===== src/rtl/booth_seq_multiplier.sv =====
// Radix-2 Booth sequential signed multiplier.
// One add/subtract plus one arithmetic right shift per clock, WIDTH steps per
// product. The start/ready handshake faces the ALU control; the product and its
// overflow flag stay on the outputs until the next product completes.
module booth_seq_multiplier #(
  parameter int WIDTH = 8
) (
  input  logic                 clock,
  input  logic                 reset,
  input  logic [WIDTH-1:0]     data_operandA,
  input  logic [WIDTH-1:0]     data_operandB,
  input  logic                 ctrl_start,
  output logic                 busy,
  output logic                 data_resultRDY,
  output logic [2*WIDTH-1:0]   result,
  output logic                 data_exception
);

  localparam int CW = $clog2(WIDTH) + 1;

  localparam logic [1:0] S_IDLE = 2'd0;
  localparam logic [1:0] S_RUN  = 2'd1;
  localparam logic [1:0] S_DONE = 2'd2;

  logic [1:0]         r_state;
  logic [WIDTH:0]     r_m;       // multiplicand, sign-extended by one bit
  logic [WIDTH:0]     r_acc;     // one guard bit so -2^(WIDTH-1) cannot overflow
  logic [WIDTH-1:0]   r_q;
  logic               r_qm1;
  logic [CW-1:0]      r_count;
  logic [2*WIDTH-1:0] r_result;
  logic               r_exc;

  logic [WIDTH:0]     w_sum;
  logic [WIDTH:0]     w_acc_next;
  logic [WIDTH-1:0]   w_q_next;
  logic               w_qm1_next;
  logic [2*WIDTH-1:0] w_product;
  logic [WIDTH:0]     w_high;    // bits that must all match for a WIDTH-bit fit
  logic               w_exc;
  logic               w_accept;
  logic               w_last_step;

  assign w_accept    = ctrl_start && (r_state != S_RUN);
  assign w_last_step = (r_state == S_RUN) && (r_count == CW'(WIDTH - 1));

  // Booth recoding of {Q[0], q_m1}, then the arithmetic shift of {acc, Q, q_m1}.
  always_comb begin
    // NOTE: every combinational output gets a default first so no path leaves it
    // unassigned, which would otherwise infer a latch.
    w_sum = r_acc;
    case ({r_q[0], r_qm1})
      2'b01:   w_sum = r_acc + r_m;
      2'b10:   w_sum = r_acc + ~r_m + 1'b1;
      default: w_sum = r_acc;
    endcase
    w_acc_next = {w_sum[WIDTH], w_sum[WIDTH:1]};
    w_q_next   = {w_sum[0], r_q[WIDTH-1:1]};
    w_qm1_next = r_q[0];
    w_product  = {w_acc_next[WIDTH-1:0], w_q_next};
    w_high     = w_product[2*WIDTH-1:WIDTH-1];
    w_exc      = !((&w_high) || !(|w_high));
  end

  // Control FSM and datapath registers, all cleared by the synchronous reset.
  always_ff @(posedge clock) begin
    // NOTE: sequential state uses non-blocking assignments so every register
    // samples pre-edge values and simulation order cannot change the result.
    if (reset) begin
      r_state  <= S_IDLE;
      r_m      <= '0;
      r_acc    <= '0;
      r_q      <= '0;
      r_qm1    <= 1'b0;
      r_count  <= '0;
      r_result <= '0;
      r_exc    <= 1'b0;
    end else if (w_accept) begin
      r_state <= S_RUN;
      r_m     <= {data_operandA[WIDTH-1], data_operandA};
      r_acc   <= '0;
      r_q     <= data_operandB;
      r_qm1   <= 1'b0;
      r_count <= '0;
    end else begin
      case (r_state)
        S_RUN: begin
          r_acc   <= w_acc_next;
          r_q     <= w_q_next;
          r_qm1   <= w_qm1_next;
          r_count <= r_count + CW'(1);
          if (w_last_step) begin
            r_result <= w_product;
            r_exc    <= w_exc;
            r_state  <= S_DONE;
          end
        end
        S_DONE:  r_state <= S_IDLE;
        default: r_state <= S_IDLE;
      endcase
    end
  end

  assign busy           = (r_state == S_RUN);
  assign data_resultRDY = (r_state == S_DONE);
  assign result         = r_result;
  assign data_exception = r_exc;

endmodule


===== config.mk =====
export PLATFORM = ihp-sg13g2
export DESIGN_NAME = booth_seq_multiplier
export DESIGN_NICKNAME = d
export VERILOG_FILES = /design/src/rtl/booth_seq_multiplier.sv
export SDC_FILE = /design/constraint.sdc
export NUM_CORES = 1
export LEC_CHECK = 0
export BUFFER_PORTS_ARGS = -buffer_cell sg13g2_buf_4
export CELL_PAD_IN_SITES_DETAIL_PLACEMENT = 1
export CELL_PAD_IN_SITES_GLOBAL_PLACEMENT = 1
export CORE_MARGIN = 35
export CORE_UTILIZATION = 30
export CTS_CLUSTER_DIAMETER = 50
export DETAILED_ROUTE_END_ITERATION = 10
export PLACE_DENSITY_LB_ADDON = 0.1
export REMOVE_ABC_BUFFERS = 1
export SLEW_MARGIN = 0
export SYNTH_ARGS = -nofsm -noshare
export SYNTH_HDL_FRONTEND = slang
export SYNTH_SLANG_ARGS = --single-unit
export TNS_END_PERCENT = 20

===== constraint.sdc =====
create_clock -name clock -period 2.6 [get_ports clock]
set_input_delay 0.26 -clock clock [delete_from_list [all_inputs] [get_ports clock]]
set_output_delay 0.26 -clock clock [all_outputs]
set_load 0.01 [all_outputs]

Yosys cells after proc, flatten, opt, wreduce, memory -nomap -nowiden
Cells that the tools add are included.
{"block": "classes", "eq_ne": 7, "n_reduce_logical": 11, "n_addsub": 4, "n_bitwise": 3, "n_mux": 6}
{"cell": "$pmux W9 S2", "n": 1}
{"cell": "$mux W8", "n": 2}
{"cell": "$add A8 B8 Y9", "n": 1}
{"cell": "$add A9 B1 Y9 const B", "n": 1}
{"cell": "$add A9 B9 Y9", "n": 1}
{"cell": "$not A9 Y9", "n": 1}
{"cell": "$reduce_and A9 Y1", "n": 1}
{"cell": "$reduce_or A9 Y1", "n": 1}
{"cell": "$add A4 B1 Y4 const B", "n": 1}
{"cell": "$eq A2 B1 Y1 const B", "n": 2}
{"cell": "$eq A2 B2 Y1 const B", "n": 2}
{"cell": "$eq A4 B3 Y1 const B", "n": 1}
{"cell": "$mux W1", "n": 3}
{"cell": "$ne A3 B1 Y1 const B", "n": 1}
{"cell": "$reduce_and A3 Y1", "n": 1}
{"cell": "$reduce_or A3 Y1", "n": 1}
{"cell": "$logic_and A1 B1 Y1", "n": 2}
{"cell": "$logic_not A1 Y1", "n": 2}
{"cell": "$ne A2 B1 Y1 const B", "n": 1}
{"cell": "$not A1 Y1", "n": 2}
{"cell": "$reduce_bool A2 Y1", "n": 1}
{"cell": "$reduce_or A2 Y1", "n": 1}
{"cell": "$logic_or A1 B1 Y1", "n": 1}
{"block": "totals", "output_inout_bits": 19, "elab_cells": 40, "ff_bits": 48}

Depth between registers and ports, before layout
Gate-level depths: netlist of run 1.
{"block": "depth", "ltp_word": 8, "ltp_mapped": 12}

Worst setup path before layout of run 1
Ideal clock, no wire load.
{"block": "synth_timing", "path_type": "register to register", "from": "register r_m[0]", "to": "register r_exc, in the netlist data_exception", "slack_ns": 0.995, "t_arrival_ns": 1.465, "period_less_slack_ns": 1.605, "t_required_ns": 2.460, "stages_incl_launch_ff": 12, "path_buffers": 1, "setup_ns": 0.140, "path_cell_list": "dfrbpq_1 > buf_8 > nor2b_2 > o21ai_1 > a221oi_1 > or2_1 > nor4_1 > nor4_1 > a22oi_1 > xnor2_1 > nor4_2 > a221oi_1"}
{"block": "synth_via", "elab_chain_cells": 8, "word_cells_on_any_way": 10, "classes_between": "add/sub (3); mux (1); bitwise (1); reduce/logical (5)"}
{"item": "start: declaration", "line": "26", "text": "logic [WIDTH:0] r_m;"}
{"item": "start signal: assignment", "line": "80", "text": "r_m <= {data_operandA[WIDTH-1], data_operandA};"}
{"item": "$not A9 Y9", "line": "54", "text": "2'b10: w_sum = r_acc + ~r_m + 1'b1;"}
{"item": "$add A9 B9 Y9", "line": "54"}
{"item": "$add A9 B1 Y9", "line": "54"}
{"item": "$pmux W9 S2 *", "line": "52", "text": "case ({r_q[0], r_qm1})"}
{"item": "$reduce_or A9 Y1", "line": "62", "text": "w_exc = !((&w_high) || !(|w_high));"}
{"item": "$logic_not A1 Y1", "line": "62"}
{"item": "$logic_or A1 B1 Y1 *", "line": "62"}
{"item": "$logic_not A1 Y1 *", "line": "62"}
{"item": "end signal: assignment", "line": "94", "text": "r_exc <= w_exc;"}
{"item": "end: declaration", "line": "32", "text": "logic r_exc;"}
Mark *: on every way between the ends. The rest lies on a longest branch, timed or not.
A chain may end at the register's enable or synchronous reset.

Worst setup path after layout of run 1
{"block": "layout_timing", "from": "register r_acc[0]", "to": "register r_exc, in the netlist data_exception"}
{"block": "layout_via", "elab_chain_cells": 7, "word_cells_on_any_way": 9, "classes_between": "add/sub (3); mux (1); reduce/logical (5)"}
{"item": "start: declaration", "line": "27", "text": "logic [WIDTH:0] r_acc;"}
{"item": "start signal: assignment", "line": "88", "text": "r_acc <= w_acc_next;"}
{"item": "$add A9 B9 Y9", "line": "54"}
{"item": "$add A9 B1 Y9", "line": "54"}
{"item": "$pmux W9 S2 *", "line": "52"}
{"item": "$reduce_or A9 Y1", "line": "62"}
{"item": "$logic_not A1 Y1", "line": "62"}
{"item": "$logic_or A1 B1 Y1 *", "line": "62"}
{"item": "$logic_not A1 Y1 *", "line": "62"}
Marked as above.

==> results.json, run 1 <==
{
  "slew-limit-headroom": 0.833,
  "nets": 530,
  "endpoint": "data_exception",
  "grt_pass1_vias": 3215,
  "multi_input_area_um2": 3070,
  "yosysWarnings": 1,
  "ys.flop_type": "dfrbpq_1",
  "synthCells": 412,
  "cts_num_sinks": 48,
  "hold_viol": 0,
  "io_buffers": 37,
  "start_util": 0.315,
  "synthTopCellsByArea": "dfrbpq_1 (41%), nand2_1 (8.0%), a21oi_1 (6.4%)",
  "placed_area_um2": 6620,
  "drt_iter0_drc": 69,
  "htree_levels": 3,
  "power.internal_mw": 1.36,
  "viasPerCell": 5.79,
  "finalClockSkew_ps": 2.22,
  "rsz0062_at_grt": "no",
  "p_sw_frac": 0.186,
  "syn_area_um2": 5790,
  "synth_top_cell_by_area": "dfrbpq_1",
  "final.setup.tns_ps": 0,
  "final_area_um2": 6840,
  "drv_cap": 0,
  "vdd_drop_max_uv": 5860,
  "yosysSeqAreaShare": 0.406,
  "period_share": 0.776,
  "final-max-slew-violation-count": 0,
  "ctsHoldBuffers": 0,
  "pin_count": 38,
  "cp-startpoint": "r_acc[0]",
  "r2r_slack_ps": 580,
  "period_minus_slack_ps": 2020,
  "cts_post_setup_buffers_inserted": 0,
  "grt-ovfl-total": 0,
  "die_w_um": 209,
  "track_usage": 0.0413,
  "die_h_um": 209,
  "power_switching_mw": 0.312,
  "tritoncts": "built",
  "finalSetupViolations": 0,
  "rr_endpoint": "data_exception",
  "pwr-share-comb": 0.117,
  "p_leak_nw": 706,
  "area_delta_synth_final_pct": 18.2,
  "drv_fanout": 0,
  "syn_avg_cell_area_um2": 14.0,
  "grt_pass1_wl_um": 21200,
  "worstReg2RegStart": "r_acc[0]",
  "antenna_left": 0,
  "status": "complete, no violations",
  "path_clk_slew_ps": 30,
  "n_antenna_cell": 0,
  "worst_pin_slew_ps": 419,
  "design.die.area_um2": 43600,
  "layout-drive-gt1-share": 0.110,
  "fillers": 1348,
  "cts.repair.resized": 0,
  "synth_top_area_frac": 0.406,
  "cp-start-kind": "flop",
  "rows": 35,
  "clkPwrFrac": 0.258,
  "path_max_fanout": 8,
  "insertion_delay_ps": 170,
  "clock_tree.root_cell": "buf_8",
  "synth.distinct_cells": 38,
  "ys_seq_elements": 48,
  "clockBufferDepth": 2,
  "tapCellCount": 0,
  "drt-wirelength-per-cell_um": 26.8,
  "endpoint_kind": "flop",
  "drc": 0,
  "drt-pass1-iter-count": 4,
  "grt_max_degree": 9,
  "wl_um": 13600,
  "reg2reg_depth": 11,
  "p_seq_frac": 0.625,
  "cts_made_buffers": 9,
  "place_congestion": 0.484,
  "regArea_um2": 2350,
  "core_um2": 18400,
  "vias": 2945,
  "critPathArrivalTime_ps": 2040,
  "crit_type": "reg2reg",
  "required_ps": 2630,
  "dp_hpwl_um": 11200,
  "clock.fmax_ghz": 0.496,
  "min_path_type": "in2reg",
  "antenna_found_initial": 0,
  "cellPowerDensity_nw_per_um2": 245
}
==> Yosys cell counts, types with 3 or more instances <==
master,instances
nor4_1,5
buf_1,18
nor2_1,45
o21ai_1,22
nand3b_1,5
nand4_1,6
buf_8,3
a21oi_1,41
buf_2,7
nand3_1,15
nor3_1,24
inv_1,12
a22oi_1,8
nand2b_1,6
or2_1,7
mux2_1,10
nand2_1,64
a21o_1,5
a221oi_1,6
and2_1,9
and4_1,4
or4_1,4
nor2b_1,9
xnor2_1,10
dfrbpq_1,48
xor2_1,3
==> critical path: stages, from the launching register on <==
cell,delay [ps]
dfrbpq_1,270
buf_1,190
nand3_1,140
nand2b_1,140
nand4_1,80
and3_1,160
a221oi_1,80
o21ai_1,160
nand4_1,160
xnor2_1,240
nor4_2,100
a221oi_1,160
==> cell usage in the layout (no fill, tap or decap), types with 3 or more instances in the layout <==
cell	count
buf_1	33
nor2_1	45
nor3_1	24
nand3_1	15
and2_1	9
nand2_1	64
dfrbpq_1	48
a22oi_1	8
xnor2_1	10
o21ai_1	22
nand3b_1	5
inv_1	12
or4_1	4
nor4_1	5
nor2b_1	9
a21o_1	5
and4_1	4
tiehi	48
nand2b_1	6
or2_1	7
nand4_1	6
mux2_1	10
xor2_1	3
a21oi_1	41
a221oi_1	6
buf_8	9
buf_4	37
==> layout make-up <==
cell class	instances	area share
multi-input cells	320	0.449
tie cells	48	0.0510
flip-flops and latches	48	0.344
repair buffers	70	0.114
clock buffers	9	0.0311
inverters	14	0.0117
==> flip-flops by register name (all words and copies together), names as in the netlist <==
| signal | cells |
|---|---|
| r_state | 2 |
| r_m | 8 |
| r_qm1 | 1 |
| data_exception | 1 |
| result | 16 |
| r_count | 4 |
| r_acc | 8 |
| r_q | 8 |
==> power by group through the flow <==
stage,clock network (mW),registers [mW],logic [mW]
6_report,0.432,1.05,0.196
5_1_grt,0.481,1.05,0.222
4_1_cts,0.454,1.05,0.197
3_5_place_dp,0,1.06,0.196
3_3_place_gp,0,1.06,0.195
2_1_floorplan,0,1.05,0.123
==> cell families after synthesis <==
group / count (synthesis) / share of synthesized area
and+or+nand+nor: 214 / 0.324
buffers and inverters: 43 / 0.0621
other: 1 / 0.00125
muxes: 10 / 0.0314
xor gates and xnor gates: 13 / 0.0326
AOI/OAI and AO/OA: 83 / 0.142
DFF: 48 / 0.406
==> worst min-delay path by stage <==
stage,start,end,slack (ps),cells past startpoint
floorplan,r_q[1],result[0],280,2
global placement,result[14],result[14],290,2
detailed placement,result[1],result[1],290,2
CTS,reset,result[5],240,2
global route,reset,result[5],230,2
finish,reset,result[5],240,2
==> metrics by stage <==
stage,power (mW),std cells,util,hold WS [ps],worst slack (ps)
after floorplan,1.18,430,-,277,478
after global placement,1.25,500,0.361,290,558
after detailed placement,1.25,500,0.361,294,588
after CTS,1.70,509,0.373,236,567
after global routing,1.75,509,0.373,234,398
final,1.68,509,0.373,243,583
==> per-layer routing <==
| metal | global-route usage | routed length (um) | vias to the layer above | part of all wire |
|---|---|---|---|---|
| Metal1 | - | - | 1599 | - |
| Metal2 | 0.0939 | 7090 | 1330 | 0.52 |
| Metal3 | 0.0734 | 6440 | 16 | 0.47 |
| Metal4 | 0 | 94 | 0 | 0.0069 |
| Metal5 | 0 | 0 | - | 0 |
Power figures use the tool's default switching activity.
==> run 2, diff against run 1 <==
- clock period: 2.6 -> 1.9 ns (I/O delays scaled with it)
==> run 2 against run 1 <==
Critical path depth is the same. First-iteration DRC count up 29%. Clock power is 41% higher. Non-clock buffer count is 26 higher. Global-route usage grew 0.22 points. Worst hold slack got worse by 56 ps. Register-to-register slack worse by 510 ps. Worst setup slack got worse by 510 ps. Largest cell class unchanged. Largest power group unchanged. Highest routed layer unchanged.
==> results.json, run 2 (synthesis gave the netlist of run 1 again) <==
{
  "status": "complete, no violations",
  "clkPwrFrac": 0.260,
  "grt-ovfl-total": 0,
  "min_path_type": "in2reg",
  "drt-wirelength-per-cell_um": 26.5,
  "nets": 556,
  "p_leak_nw": 681,
  "finalNonFillerCells": 535,
  "n_antenna_cell": 0,
  "start_util": 0.315,
  "worst_pin_slew_ps": 278,
  "critPathArrivalTime_ps": 1860,
  "rsz0062_at_grt": "yes",
  "cts_made_buffers": 9,
  "fillers": 1372,
  "endpoint_kind": "flop",
  "p_sw_frac": 0.194,
  "drv_cap": 0,
  "grt_max_degree": 9,
  "layout-drive-gt1-share": 0.148,
  "final_cell_mix": "nand2_1 (62), buf_1 (53), tiehi (48), nor2_1 (45), dfrbpq_1 (41)",
  "power_switching_mw": 0.455,
  "wl_um": 14200,
  "cts_num_sinks": 48,
  "grt_pass1_vias": 3338,
  "cp-start-kind": "flop",
  "drt_iter0_drc": 89,
  "regArea_um2": 2360,
  "hp-start": "data_operandA[2]",
  "dp_hpwl_um": 11600,
  "hold_slack_ps": 187,
  "drt-pass1-iter-count": 4,
  "viasPerCell": 5.70,
  "largest_reg_flops": 16,
  "drv_fanout": 0,
  "htree_levels": 3,
  "grt_pass1_wl_um": 22600,
  "tapCellCount": 0,
  "final-max-slew-violation-count": 0,
  "vdd_drop_max_uv": 3950,
  "vias": 3049,
  "antenna_left": 0,
  "track_usage": 0.0435,
  "antenna_found_initial": 0,
  "crit_type": "reg2reg",
  "place_congestion": 0.486,
  "final_common_cell": "nand2_1",
  "io_buffers": 37,
  "insertion_delay_ps": 170,
  "drc": 0,
  "pin_count": 38,
  "cp-startpoint": "r_acc[0]",
  "worstReg2RegStart": "r_acc[0]",
  "path_max_fanout": 8,
  "design.die.area_um2": 43600,
  "required_ps": 1930,
  "period_minus_slack_ps": 1820,
  "rows": 35,
  "period_share": 0.960,
  "cellPowerDensity_nw_per_um2": 330,
  "finalSetupViolations": 0,
  "pwr-share-comb": 0.128,
  "tritoncts": "built",
  "r2r_slack_ps": 80,
  "hold_viol": 0,
  "clockBufferDepth": 2,
  "core_um2": 18400,
  "finalClockSkew_ps": 2.07,
  "clock_tree.root_cell": "buf_8",
  "p_seq_frac": 0.613,
  "die_h_um": 209,
  "multi_input_area_um2": 3110,
  "slew-limit-headroom": 0.889,
  "die_w_um": 209,
  "path_clk_slew_ps": 30,
  "dp_cells": 518,
  "area_delta_synth_final_pct": 22.6,
  "power.internal_mw": 1.88,
  "clock.fmax_ghz": 0.548
}
run 2: area by class of cell:
type                            instances  area share
Multi-Input combinational cell        320       0.438
Sequential cell                        48       0.333
Timing Repair Buffer                   96       0.138
Tie cell                               48      0.0491
Clock buffer                            9      0.0299
Inverter                               14      0.0115
run 2: metal layers:
metal / part of all wire / wire length [um] / up-vias / global-route usage
Metal1: - / - / 1652 / -
Metal2: 0.53 / 7500 / 1378 / 0.0994
Metal3: 0.47 / 6620 / 19 / 0.0768
Metal4: 0.0040 / 57 / 0 / 0
Metal5: 0 / 0 / - / 0
run 2: critical path: stages (launching register included):
cell	delay, ps
dfrbpq_2	220
buf_4	100
nor2b_1	60
a21oi_1	90
a221oi_1	230
or2_1	160
nor4_1	60
nor4_1	180
a22oi_1	170
xnor2_1	160
nor4_2	150
a221oi_1	110
run 2: power groups by stage:
stage / registers, mW / logic (mW) / clock network (mW)
global placement: 1.44 / 0.281 / 0
detailed placement: 1.44 / 0.283 / 0
CTS: 1.43 / 0.289 / 0.635
global route: 1.44 / 0.334 / 0.676
floorplan: 1.44 / 0.168 / 0
finish: 1.43 / 0.299 / 0.608
run 2: what timing repair did:
item | 4_1_cts | 5_1_grt
setup buffers | 3 | 5
pin swaps | 2 | 12
hold buffers | 0 | 0
gates resized for setup | 0 | 20
setup endpoints to repair | 1 | 5
run 2: through the flow:
stage	utilization	instance area [um2]	worst slack, ps	TNS (ps)	power, mW
5_1_grt	0.387	7100	-56.8	-172	2.45
4_1_cts	0.381	7000	6.97	0	2.35
3_5_place_dp	0.368	6760	-33.0	-33.0	1.73
6_report	0.387	7100	75.6	0	2.34
2_1_floorplan	-	5850	-222	-222	1.61
3_3_place_gp	0.368	6760	39.0	0	1.72
run 2: path summary, 6_finish.rpt:
check,endpoint,cells past startpoint
max reg2reg,data_exception,11
min reg2reg,result[0],2
min,r_m[2],3
max,data_exception,11
